$ cat config.mk
export PLATFORM = ihp-sg13g2
export DESIGN_NAME = fprti_issue_seq_flat
export DESIGN_NICKNAME = d
export VERILOG_FILES = /design/src/rtl/fprti_issue_seq_if.sv /design/src/rtl/fprti_issue_seq.sv /design/src/flat_wrapper.sv
export SDC_FILE = /design/constraint.sdc
export NUM_CORES = 1
export LEC_CHECK = 0
export ABC_CLOCK_PERIOD_IN_PS = 1910
export BUFFER_PORTS_ARGS = -buffer_cell sg13g2_buf_2
export CORE_AREA = 20 20 339 342
export CTS_BUF_LIST = sg13g2_buf_4 sg13g2_buf_8
export CTS_CLUSTER_SIZE = 8
export DETAILED_ROUTE_END_ITERATION = 10
export DIE_AREA = 0 0 359 362
export PLACE_DENSITY = 0.68
export SKIP_CTS_REPAIR_TIMING = 1
export SYNTH_ARGS = -nofsm -noshare
export SYNTH_HDL_FRONTEND = slang
export SYNTH_SLANG_ARGS = --single-unit
$ cat constraint.sdc
create_clock -name clk -period 1.91 [get_ports clk]
set_clock_uncertainty 0.2 [all_clocks]
set_input_delay 0.382 -clock clk [delete_from_list [all_inputs] [get_ports clk]]
set_output_delay 0.382 -clock clk [all_outputs]
set_load 0.01 [all_outputs]
$ cat src/rtl/fprti_issue_seq_if.sv
// Bundle of CPU-side and core-side signals for the FPRTI issue sequencer.
// The master side is the CPU/core environment; the slave side is the sequencer.
interface fprti_issue_seq_if #(
   parameter int NUM_FPRTI_REGS = 16,
   parameter int IDX_W          = $clog2(NUM_FPRTI_REGS)
);
   logic                             wr_valid;
   logic [IDX_W-1:0]                 wr_idx;
   logic [31:0]                      wr_data;
   logic                             wr_ready;
   logic                             start;
   logic                             busy;
   logic [NUM_FPRTI_REGS-1:0][31:0]  fprti_regs;
   logic                             input_valid;
   logic [31:0]                      core_return;
   logic                             core_valid;
   logic                             rsp_valid;
   logic [31:0]                      rsp_data;
   logic                             rsp_timeout;
   logic                             rsp_ready;

   modport master (
      output wr_valid, wr_idx, wr_data, start, core_return, core_valid, rsp_ready,
      input  wr_ready, busy, fprti_regs, input_valid, rsp_valid, rsp_data, rsp_timeout
   );

   modport slave (
      input  wr_valid, wr_idx, wr_data, start, core_return, core_valid, rsp_ready,
      output wr_ready, busy, fprti_regs, input_valid, rsp_valid, rsp_data, rsp_timeout
   );
endinterface

$ cat src/rtl/fprti_issue_seq.sv
// Front-end sequencer: owns the FPRTI register file, launches the intersection core,
// waits for its result (with timeout) and presents it in a valid/ready response slot.
module fprti_issue_seq #(
   parameter int NUM_FPRTI_REGS = 16,
   parameter int IDX_W          = $clog2(NUM_FPRTI_REGS),
   parameter int TIMEOUT_CYCLES = 1024,
   parameter int TO_W           = $clog2(TIMEOUT_CYCLES + 1)
) (
   input logic              clk,
   input logic              rst_n,
   fprti_issue_seq_if.slave bus
);

   localparam logic [31:0] QNAN = 32'h7FC0_0000;

   typedef enum logic [1:0] {IDLE, ISSUE, WAIT, RESP} state_t;

   state_t                            state;
   logic [NUM_FPRTI_REGS-1:0][31:0]   regs;
   logic [TO_W-1:0]                   timer;
   logic                              wr_ready;
   logic                              busy;
   logic                              input_valid;
   logic                              rsp_valid;
   logic [31:0]                       rsp_data;
   logic                              rsp_timeout;

   // NOTE: the register file is reset because the core sees it directly and
   // must never observe power-up garbage; this costs a reset net per flop.
   // NOTE: every state element below uses non-blocking assignment so all
   // updates see pre-edge values regardless of statement order.
   always_ff @(posedge clk or negedge rst_n) begin
      if (!rst_n) begin
         state       <= IDLE;
         regs        <= '0;
         timer       <= '0;
         wr_ready    <= 1'b1;
         busy        <= 1'b0;
         input_valid <= 1'b0;
         rsp_valid   <= 1'b0;
         rsp_data    <= '0;
         rsp_timeout <= 1'b0;
      end else begin
         unique case (state)
            IDLE: begin
               // Out-of-range indices are accepted but dropped.
               if (bus.wr_valid && (int'(bus.wr_idx) < NUM_FPRTI_REGS))
                  regs[bus.wr_idx] <= bus.wr_data;
               if (bus.start) begin
                  state       <= ISSUE;
                  wr_ready    <= 1'b0;
                  busy        <= 1'b1;
                  input_valid <= 1'b1;
               end
            end
            ISSUE: begin
               input_valid <= 1'b0;
               timer       <= '0;
               state       <= WAIT;
            end
            WAIT: begin
               timer <= timer + TO_W'(1);
               // A core result arriving on the timeout cycle takes priority.
               if (bus.core_valid) begin
                  rsp_data    <= bus.core_return;
                  rsp_timeout <= 1'b0;
                  rsp_valid   <= 1'b1;
                  state       <= RESP;
               end else if (timer == TO_W'(TIMEOUT_CYCLES - 1)) begin
                  rsp_data    <= QNAN;
                  rsp_timeout <= 1'b1;
                  rsp_valid   <= 1'b1;
                  state       <= RESP;
               end
            end
            RESP: begin
               if (bus.rsp_ready) begin
                  rsp_valid <= 1'b0;
                  busy      <= 1'b0;
                  wr_ready  <= 1'b1;
                  state     <= IDLE;
               end
            end
            default: state <= IDLE;
         endcase
      end
   end

   assign bus.fprti_regs  = regs;
   assign bus.wr_ready    = wr_ready;
   assign bus.busy        = busy;
   assign bus.input_valid = input_valid;
   assign bus.rsp_valid   = rsp_valid;
   assign bus.rsp_data    = rsp_data;
   assign bus.rsp_timeout = rsp_timeout;

endmodule

$ cat src/flat_wrapper.sv
// flat-port wrapper written by rule: the top's interface ports become plain ports
module fprti_issue_seq_flat 
#(
   parameter int NUM_FPRTI_REGS = 16,
   parameter int IDX_W          = $clog2(NUM_FPRTI_REGS),
   parameter int TIMEOUT_CYCLES = 1024,
   parameter int TO_W           = $clog2(TIMEOUT_CYCLES + 1)
)
  (clk, rst_n, bus_wr_valid, bus_wr_idx, bus_wr_data, bus_start, bus_core_return, bus_core_valid, bus_rsp_ready, bus_wr_ready, bus_busy, bus_fprti_regs, bus_input_valid, bus_rsp_valid, bus_rsp_data, bus_rsp_timeout);
  fprti_issue_seq_if #(.NUM_FPRTI_REGS(NUM_FPRTI_REGS), .IDX_W(IDX_W)) bus_i ();
  input logic clk;
  input logic rst_n;
  input wire logic [$bits(bus_i.wr_valid)-1:0] bus_wr_valid;
  input wire logic [$bits(bus_i.wr_idx)-1:0] bus_wr_idx;
  input wire logic [$bits(bus_i.wr_data)-1:0] bus_wr_data;
  input wire logic [$bits(bus_i.start)-1:0] bus_start;
  input wire logic [$bits(bus_i.core_return)-1:0] bus_core_return;
  input wire logic [$bits(bus_i.core_valid)-1:0] bus_core_valid;
  input wire logic [$bits(bus_i.rsp_ready)-1:0] bus_rsp_ready;
  output wire logic [$bits(bus_i.wr_ready)-1:0] bus_wr_ready;
  output wire logic [$bits(bus_i.busy)-1:0] bus_busy;
  output wire logic [$bits(bus_i.fprti_regs)-1:0] bus_fprti_regs;
  output wire logic [$bits(bus_i.input_valid)-1:0] bus_input_valid;
  output wire logic [$bits(bus_i.rsp_valid)-1:0] bus_rsp_valid;
  output wire logic [$bits(bus_i.rsp_data)-1:0] bus_rsp_data;
  output wire logic [$bits(bus_i.rsp_timeout)-1:0] bus_rsp_timeout;
  assign bus_i.wr_valid = bus_wr_valid;
  assign bus_i.wr_idx = bus_wr_idx;
  assign bus_i.wr_data = bus_wr_data;
  assign bus_i.start = bus_start;
  assign bus_i.core_return = bus_core_return;
  assign bus_i.core_valid = bus_core_valid;
  assign bus_i.rsp_ready = bus_rsp_ready;
  assign bus_wr_ready = bus_i.wr_ready;
  assign bus_busy = bus_i.busy;
  assign bus_fprti_regs = bus_i.fprti_regs;
  assign bus_input_valid = bus_i.input_valid;
  assign bus_rsp_valid = bus_i.rsp_valid;
  assign bus_rsp_data = bus_i.rsp_data;
  assign bus_rsp_timeout = bus_i.rsp_timeout;
  fprti_issue_seq #(.NUM_FPRTI_REGS(NUM_FPRTI_REGS), .IDX_W(IDX_W), .TIMEOUT_CYCLES(TIMEOUT_CYCLES), .TO_W(TO_W)) u_core (.clk(clk), .rst_n(rst_n), .bus(bus_i));
endmodule
==> summary.md, run 1 <==
| Metric | Value |
|---|---|
| Result of the run | `finished, violations left` |
| Failing checks | `fanout limit` |
| Dpl cells | `2181` |
| Seq cells post-synth | `562` |
| Number of buffers on the longest clock path | `3` |
| Start-to-end type of the worst setup path | `flip-flop to flip-flop` |
| Cell Area, Placed | `0.04703 sq mm` |
| Final count of pins violating max slew | `0` |
| Critical Path Source | `u_core.state[0]` |
| Max_slew headroom | `85.76%` |
| Effective utilization at floorplan | `39.72%` |
| Mapped Avg Cell Area | `28.43 sq um` |
| Number of standard-cell rows in the floorplan | `84` |
| Metal4 routed WL | `1037 um` |
| Initial antenna violation count | `0` |
| Tightest Hold Check Type | `input port to flip-flop` |
| Number of tapcells | `0` |
| Top-Level Pins | `623` |
| Die W | `359 um` |
| Worst endpoint data arrival time | `1.82 ns` |
| Fraction of the cycle the final worst path needs | `91.94%` |
| Dominant combinational cell family by area after synthesis | `multiplexers` |
| Number of hold violations in the final report | `0` |
| Number of diodes added for antenna fixing | `0` |
| Vias per std cell | `6.166` |
| Startpoint of the worst register-to-register path | `u_core.state[0]` |
| Wire length of the first global-routing pass | `145600 um` |
| Weighted congestion reported at the end of routability-driven placement | `0.6468` |
| Transition time at the pin with the least slew margin | `0.3571 ns` |
| Leftover overflow at the end of global routing | `0` |
| Via count | `14420` |
| Depth of the critical timing path with buffers and inverters included | `6` |
| WL final | `106800 um` |
| Via count of the first global-routing pass | `15820` |
| Setup TNS after final layout | `0 ns` |
| Clock tree from TritonCTS | `built` |
| Reg clk slew, reported paths | `0.03 ns` |
| Final net count | `2401` |
| Remaining antenna violation count | `0` |
| Routed Metal2 length | `45020 um` |
| DR top layer | `Metal5` |
| Die Area | `0.1300 sq mm` |
| Clock period minus worst slack | `1.756 ns` |
| CTS Buf Count | `88` |
| Yosys cell types | `29` |
| Xor/xnor share of the synthesized area | `0.03611%` |
| Setup-failing EPs final | `0` |
| Area of combinational cells with multiple inputs | `0.01099 sq mm` |
| Total core area | `0.1012 sq mm` |
| Leakage Power | `3598 nW` |
| Post-Synthesis Cell Area | `0.04020 sq mm` |
| Post-Syn Nets | `1488` |
| # DRC | `0` |
| Req. time, crit path | `1.97 ns` |
| Number of search-and-repair iterations in the first detailed-routing pass | `4` |
| P per Cell Area | `720.3 mW/mm^2` |
| Overall global routing resource usage | `10.25%` |
| Cell with the largest stage delay on the worst path | `sg13g2_nand3_1` |
| Die boundary height | `362 um` |
| Crit-path max FO | `8` |
| Warnings from Yosys | `1` |
| Top delay family on crit path | `simple AND/OR/NAND/NOR gates` |
| Sequential cell area | `0.02753 sq mm` |
| Maximum clock rate | `569.5 MHz` |
| Crit. End Element | `flip-flop` |
| Average detailed-routed wire length per instance | `45.70 um` |
| Root buffer selected by CTS | `sg13g2_buf_8` |
| Share of final-layout standard cells stronger than drive strength 1 | `35.97%` |
| Critical hold path startpoint | `bus_core_return[5]` |
| Compound-cell area share of the yosys netlist | `1.831%` |
| Post-layout power | `36.20 mW` |
| Layout Cells excl Fill | `2338` |
| Number of max-fanout violations in the final report | `1` |
| DP HPWL | `84580 um` |
| Worst ir drop on vdd | `12510 uV` |
| Proportion of synthesized chip area in sequential cells | `68.49%` |
| Count of input and output buffers | `622` |
| Skew-Pair Late Insertion Delay | `0.39 ns` |
| Hold Path Depth | `3` |
| RSZ-0062 raised after global routing | `false` |
| Number of fill cells in the layout | `5319` |
| Syn-to-layout area delta | `25.01%` |
| Total length of routed Metal3 wires | `60430 um` |
| Worst-path cell chain | `nor2_2, nand3_1, or4_1, buf_1, buf_2, mux2_1` |
| Cell count after synthesis | `1414` |
| Crit path buffers/inverters | `2` |
| 1st-iter DRT viols | `583` |
| Startpoint Class | `flip-flop` |
| Simple-gate area share of the yosys netlist | `2.365%` |
| Max-capacitance violation count | `0` |
| Largest net degree at the start of global routing | `17` |
| H-Tree Depth | `4` |
| Clock sink count | `562` |
| Post-synthesis mux area share | `23.11%` |
| Cell count of the worst reg-to-reg path | `6` |
| Final cell area excluding filler cells | `0.05026 sq mm` |
| Delay of the slowest cell on the worst path | `0.33 ns` |
-- per-layer routing --
metal   up-vias  GRT usage [%]
Metal2     7031          19.33
Metal3      186          21.15
Metal4        8        0.06121
Metal1     7191              -
Metal5        -         0.1163
-- synthesized netlist by cell type --
cell type / count / area share, %
sg13g2_and3_1: 1 / 0.032
sg13g2_or4_1: 4 / 0.14
sg13g2_mux2_1: 512 / 23
sg13g2_nand2b_1: 3 / 0.068
sg13g2_nand4_1: 1 / 0.027
sg13g2_o21ai_1: 21 / 0.47
sg13g2_nand3b_1: 1 / 0.032
sg13g2_nor3_1: 9 / 0.20
sg13g2_a22oi_1: 13 / 0.35
sg13g2_buf_4: 15 / 0.54
sg13g2_buf_2: 39 / 0.88
sg13g2_inv_1: 29 / 0.39
sg13g2_nor3_2: 6 / 0.24
sg13g2_or2_1: 2 / 0.045
sg13g2_buf_8: 18 / 1.1
sg13g2_nor2b_1: 6 / 0.14
sg13g2_and2_1: 24 / 0.54
sg13g2_a21o_1: 24 / 0.76
sg13g2_xor2_1: 1 / 0.036
sg13g2_nor2_2: 4 / 0.11
sg13g2_nor4_1: 2 / 0.054
sg13g2_and4_1: 1 / 0.036
sg13g2_buf_1: 72 / 1.3
sg13g2_nand2_1: 14 / 0.25
sg13g2_nor4_2: 1 / 0.054
sg13g2_dfrbpq_1: 562 / 68
sg13g2_nor2_1: 4 / 0.072
sg13g2_a21oi_1: 11 / 0.25
sg13g2_nand3_1: 14 / 0.32
-- stage by stage --
step | setup WS [ns] | util [%] | hold WS, ns
final | 0.1540 | 49.66 | 0.04814
after floorplan | 0.4280 | - | 0.08806
after CTS | 0.1139 | 48.76 | -0.08459
after detailed placement | -0.03903 | 46.47 | 0.08324
after global placement | -0.03151 | 46.46 | 0.07494
after global routing | 0.008979 | 49.66 | 0.001062
-- final cells by class --
cell class	instances	area share, %
sequential	562	54.78
multi-input combinational	679	21.87
timing repair buffer	967	18.43
clock buffer	97	4.553
inverter	29	0.3141
clock inverter	4	0.05055
-- cells by family after synthesis --
logic type,after synthesis
DFF,562
muxes,512
buffers and inverters,173
and+or+nand+nor,97
AOI/OAI and AO/OA,69
xor gates and xnor gates,1
-- power by group --
group	internal, mW	switching (mW)
combinational	3.61	3.29
clock	3.74	2.99
sequential	21.0	1.61
total	28.3	7.89
-- registers in the layout, indices dropped and copies added, names as in the netlist, 2 cells and up --
name	flops
u_core.bus.fprti_regs	512
u_core.bus.rsp_data	32
u_core.timer	11
u_core.state	2
-- cell usage in the layout (no fill, tap or decap) --
| cell type | synthesis | final |
|---|---|---|
| sg13g2_inv_2 | 0 | 2 |
| sg13g2_buf_16 | 0 | 1 |
| sg13g2_dfrbpq_1 | 562 | 562 |
| sg13g2_nand2_1 | 14 | 14 |
| sg13g2_nand2b_1 | 3 | 3 |
| sg13g2_o21ai_1 | 21 | 21 |
| sg13g2_nor3_1 | 9 | 9 |
| sg13g2_nand3_1 | 14 | 14 |
| sg13g2_a21oi_1 | 11 | 11 |
| sg13g2_a21o_1 | 24 | 24 |
| sg13g2_nor2_1 | 4 | 4 |
| sg13g2_nor4_1 | 2 | 2 |
| sg13g2_nand4_1 | 1 | 1 |
| sg13g2_and4_1 | 1 | 1 |
| sg13g2_or4_1 | 4 | 4 |
| sg13g2_mux2_1 | 512 | 512 |
| sg13g2_nor3_2 | 6 | 6 |
| sg13g2_and3_1 | 1 | 1 |
| sg13g2_buf_1 | 72 | 180 |
| sg13g2_a22oi_1 | 13 | 13 |
| sg13g2_and2_1 | 24 | 24 |
| sg13g2_xor2_1 | 1 | 1 |
| sg13g2_nor2_2 | 4 | 4 |
| sg13g2_buf_8 | 18 | 114 |
| sg13g2_or2_1 | 2 | 2 |
| sg13g2_dlygate4sd3_1 | 0 | 56 |
| sg13g2_buf_2 | 39 | 690 |
| sg13g2_inv_1 | 29 | 31 |
| sg13g2_nand3b_1 | 1 | 1 |
| sg13g2_nor2b_1 | 6 | 6 |
| sg13g2_buf_4 | 15 | 23 |
| sg13g2_nor4_2 | 1 | 1 |
-- worst reg2reg max path, stage by stage (launching register included) --
cell and delay, ns:
sg13g2_dfrbpq_1 0.19, sg13g2_nor2_2 0.10, sg13g2_nand3_1 0.33, sg13g2_or4_1 0.33
sg13g2_buf_1 0.16, sg13g2_buf_2 0.17, sg13g2_mux2_1 0.16
-- final timing paths --
| kind | endpoint | slack [ns] |
|---|---|---|
| setup / recovery | u_core.bus.fprti_regs[174] | 0.15 |
| hold / removal | u_core.bus.rsp_data[5] | 0.05 |
| setup reg to reg | u_core.bus.fprti_regs[174] | 0.15 |
| hold reg to reg | u_core.bus.rsp_data[23] | 0.09 |
| max in group asynchronous | u_core.bus.fprti_regs[200] | 0.72 |
| min in group asynchronous | u_core.bus.fprti_regs[429] | 0.30 |
(Power assumes the default switching activity.)
==> run 2, diff against run 1 <==
--- a/config.mk
+++ b/config.mk
@@ -5,14 +5,15 @@
 export SDC_FILE = /design/constraint.sdc
 export NUM_CORES = 1
 export LEC_CHECK = 0
+export ABC_AREA = 1
 export ABC_CLOCK_PERIOD_IN_PS = 1910
 export BUFFER_PORTS_ARGS = -buffer_cell sg13g2_buf_2
-export CORE_AREA = 20 20 339 342
+export CORE_AREA = 20 20 355 358
 export CTS_BUF_LIST = sg13g2_buf_4 sg13g2_buf_8
 export CTS_CLUSTER_SIZE = 8
 export DETAILED_ROUTE_END_ITERATION = 10
-export DIE_AREA = 0 0 359 362
-export PLACE_DENSITY = 0.68
+export DIE_AREA = 0 0 375 378
+export PLACE_DENSITY = 0.67
 export SKIP_CTS_REPAIR_TIMING = 1
 export SYNTH_ARGS = -nofsm -noshare
 export SYNTH_HDL_FRONTEND = slang
==> run 2 against run 1 <==
Compared with the run above: largest cell class unchanged; clock power is essentially flat; the run still ends with fanout limit unresolved; critical endpoint is now u_core.bus.fprti_regs[115]; worst setup slack gained 0.034 ns; clock-buffer cell count unchanged; total power up 14%.
==> summary.md, run 2 <==
| Metric | Value |
|---|---|
| Result of the run | `finished, violations left` |
| Failing checks | `fanout limit` |
| Yosys cell types | `19 (-34%)` |
| Dominant combinational cell family by area after synthesis | `simple AND/OR/NAND/NOR gates` |
| Clock network fraction of total power | `16.3% (-2.3 points)` |
| # DRC | `0 (unchanged)` |
| Max-capacitance violation count | `0 (unchanged)` |
| Number of hold violations in the final report | `0 (unchanged)` |
| Crit path buffers/inverters | `4 (+2)` |
| H-Tree Depth | `4 (unchanged)` |
| Largest net degree at the start of global routing | `17 (unchanged)` |
| Post-Synthesis Cell Area | `0.04440 sq mm (+10%)` |
| Crit-path max FO | `8 (unchanged)` |
| Internal Dissipation | `30.74 mW (+8.6%)` |
| Startpoint Class | `flip-flop` |
| Top-Level Pins | `623 (unchanged)` |
| Clock period minus worst slack | `1.722 ns (-0.03375 ns)` |
| Number of flip-flops under the largest register name | `512 (unchanged)` |
| Most common flop cell mapped by yosys | `sg13g2_dfrbpq_1` |
| RSZ-0062 raised after global routing | `false` |
| Most common cell after layout, fill and taps aside | `sg13g2_buf_2` |
| Via count | `18160 (+26%)` |
| Depth of the critical timing path with buffers and inverters included | `10 (+4)` |
| Die Area | `0.1418 sq mm (+9.1%)` |
| Leakage Power | `4110 nW (+14%)` |
| Req. time, crit path | `1.94 ns (-0.03 ns)` |
| Leftover overflow at the end of global routing | `0 (unchanged)` |
| Cell type contributing the most total cell area after synthesis | `sg13g2_dfrbpq_1` |
| Vias per std cell | `6.096 (-1.1%)` |
| Delay of the slowest cell on the worst path | `0.25 ns (-0.08 ns)` |
| Synth top area cells | `sg13g2_dfrbpq_1, sg13g2_nand2_2, sg13g2_o21ai_1, sg13g2_buf_16, sg13g2_nand2_1` |
| Clock sink count | `562 (unchanged)` |
| Cell with the largest stage delay on the worst path | `sg13g2_dfrbpq_1` |
| Syn-to-layout area delta | `16.05%` |
| Switching power | `10.53 mW (+33%)` |
| Weighted congestion reported at the end of routability-driven placement | `0.6376 (-1.4%)` |
| Remaining antenna violation count | `0 (unchanged)` |
| Proportion of synthesized chip area in sequential cells | `62.01% (-6.5 points)` |
| Final WS setup | `0.1877 ns (+0.03375 ns)` |
| Setup-failing EPs final | `0 (unchanged)` |
| WL final | `113500 um (+6.3%)` |
| Hold Path Depth | `3 (unchanged)` |
| Worst slack at placement | `0.03976 ns (+0.07879 ns)` |
| Final count of pins violating max slew | `0 (unchanged)` |
| Number of max-fanout violations in the final report | `1 (unchanged)` |
| Xor/xnor share of the synthesized area | `0% (-0.036 points)` |
| Post-Syn Nets | `2049 (+38%)` |
| DP HPWL | `91370 um (+8.0%)` |
| Commonest cells in the synthesized netlist | `sg13g2_dfrbpq_1, sg13g2_o21ai_1, sg13g2_nand2_2, sg13g2_nand2_1, sg13g2_buf_16` |
| Worst Hold Slack | `0.03705 ns (-0.01108 ns)` |
| Maximum clock rate | `580.6 MHz (+2.0%)` |
| Skew-Pair Late Insertion Delay | `0.40 ns (about the same)` |
| Top delay family on crit path | `simple AND/OR/NAND/NOR gates` |
| Die boundary height | `378 um (+4.4%)` |
| Start-to-end type of the worst setup path | `flip-flop to flip-flop` |
| P per Cell Area | `801.0 mW/mm^2 (+11%)` |
| Number of tapcells | `0 (unchanged)` |
| Number of diodes added for antenna fixing | `0 (unchanged)` |
| Clock tree from TritonCTS | `built` |
| Fraction of power spent switching nets | `25.51% (+3.7 points)` |
| Fraction of the cycle the final worst path needs | `90.17% (-1.8 points)` |
| Power share of the combinational group | `22.3% (+3.2 points)` |
| Number of search-and-repair iterations in the first detailed-routing pass | `5 (+1)` |
| Seq cells post-synth | `562 (unchanged)` |
| Total core area | `0.1113 sq mm (+10%)` |
| Worst endpoint data arrival time | `1.76 ns (-0.06 ns)` |
| Transition time at the pin with the least slew margin | `0.3568 ns (-0.0003114 ns)` |
| 1st-iter DRT viols | `943 (+62%)` |
| Setup TNS after final layout | `0 ns (unchanged)` |
| Crit. End Element | `flip-flop` |
| Initial antenna violation count | `0 (unchanged)` |
| Overall global routing resource usage | `10.02% (-0.23 points)` |
| Post-synthesis mux area share | `0% (-23 points)` |
| Most numerous cell in the Yosys netlist | `sg13g2_dfrbpq_1` |
| Average detailed-routed wire length per instance | `38.11 um (-17%)` |
| Reg clk slew, reported paths | `0.03 ns (about the same)` |
| Via count of the first global-routing pass | `18520 (+17%)` |
| Warnings from Yosys | `1 (unchanged)` |
| Cell count of the worst reg-to-reg path | `10 (+4)` |
| Final net count | `3042 (+27%)` |
| Synth top area share | `62.01% (-6.5 points)` |
| Cell count after synthesis | `1975 (+40%)` |
| Count of input and output buffers | `622 (unchanged)` |
| Compound-cell area share of the yosys netlist | `11.51% (+9.7 points)` |
| Most prevalent standard cell on the critical path | `sg13g2_nand2_2` |
| Die W | `375 um (+4.5%)` |
| Root buffer selected by CTS | `sg13g2_buf_8` |
| Simple-gate area share of the yosys netlist | `13.97% (+12 points)` |
| Wire length of the first global-routing pass | `158300 um (+8.7%)` |
| Tightest Hold Check Type | `input port to flip-flop` |
| Worst ir drop on vdd | `15210 uV (+22%)` |
| Share of final-layout standard cells stronger than drive strength 1 | `44.48% (+8.5 points)` |
| Sequential group share of total power | `61.4% (-0.9 points)` |
| Max_slew headroom | `85.77% (about the same)` |
| Most used cells in the layout excluding fill and tap cells | `sg13g2_buf_2, sg13g2_dfrbpq_1, sg13g2_o21ai_1` |
| Worst-path cell chain | `inv_8, nand2_2, nor2b_2, nand2b_2, nor2_2, nand2_2, buf_8, buf_2, buf_1, o21ai_1` |
| Mapped Avg Cell Area | `22.48 sq um (-21%)` |
| Effective utilization at floorplan | `39.90% (+0.18 points)` |
| Number of standard-cell rows in the floorplan | `88 (+4.8%)` |
| Number of buffers on the longest clock path | `3 (unchanged)` |
| CTS Buf Count | `88 (unchanged)` |
==> run 2: cell types whose count changed in the layout (fill, tap and decap cells not counted), sizes merged, moves of 10 or more <==
| cell | change |
|---|---|
| a21o | -24 |
| and2 | -24 |
| buf | +97 |
| dlygate4sd3 | -10 |
| inv | +62 |
| mux2 | -512 |
| nand2 | +566 |
| nor3 | -15 |
| o21ai | +519 |
==> run 2: metrics by stage <==
stage | std cells | util, % | instance area (sq um) | power (mW)
after global placement | 2829 | 43.53 | 48440 | 34.25
after CTS | 2933 | 45.63 | 50780 | 41.26
after floorplan | 1975 | - | 44400 | 28.63
after detailed placement | 2832 | 43.55 | 48460 | 34.59
after global routing | 2979 | 46.30 | 51530 | 42.86
final | 2979 | 46.30 | 51530 | 41.27
==> run 2: cells by family (layout without fill, tap and decap cells) <==
logic type	after synthesis	after routing
flops	562	562
simple gates	610	610
buf+inv	242	1246
compound gates	561	561
==> run 2: final timing paths <==
kind / start / to / slack (ns)
worst max-delay path: u_core.state[1] / u_core.bus.fprti_regs[115] / 0.19
worst min-delay path: bus_wr_data[10] / u_core.bus.fprti_regs[426] / 0.04
worst max register to register: u_core.state[1] / u_core.bus.fprti_regs[115] / 0.19
worst min register to register: u_core.bus.fprti_regs[267] / u_core.bus.fprti_regs[267] / 0.09
max in group asynchronous: rst_n / u_core.bus.fprti_regs[160] / 0.31
min in group asynchronous: rst_n / u_core.bus.fprti_regs[345] / 0.42
==> run 2: area by class of cell <==
cell class                      instances  area (sq um)
Clock buffer                           97          2288
Clock inverter                          4         25.40
Fill cell                            6290         59760
Inverter                               91         520.7
Multi-Input combinational cell       1171         11310
Sequential cell                       562         27530
Timing Repair Buffer                 1054          9850
==> run 2: worst register-to-register path, stage delays in order, from the launching register on <==
cell and delay, ns:
sg13g2_dfrbpq_1 0.25, sg13g2_inv_8 0.04, sg13g2_nand2_2 0.07, sg13g2_nor2b_2 0.09, sg13g2_nand2b_2 0.08, sg13g2_nor2_2 0.19, sg13g2_nand2_2 0.16, sg13g2_buf_8 0.13
sg13g2_buf_2 0.08, sg13g2_buf_1 0.15, sg13g2_o21ai_1 0.12
==> run 2: power by group through the flow <==
stage                     Clock [mW]  Combinational, mW  Sequential [mW]
after floorplan                    0               3.10             25.5
after global placement             0               8.92             25.3
after detailed placement           0               9.17             25.4
after CTS                       6.78               9.17             25.3
after global routing            7.22               9.96             25.7
final                           6.73               9.19             25.4
==> run 2: routing by layer <==
| layer | vias up | wire [um] | track usage (%) |
|---|---|---|---|
| Metal5 | - | 93 | 0 |
| Metal4 | 5 | 2414 | 0.06247 |
| Metal3 | 351 | 53390 | 17.13 |
| Metal2 | 8893 | 57640 | 23.51 |
| Metal1 | 8912 | - | - |
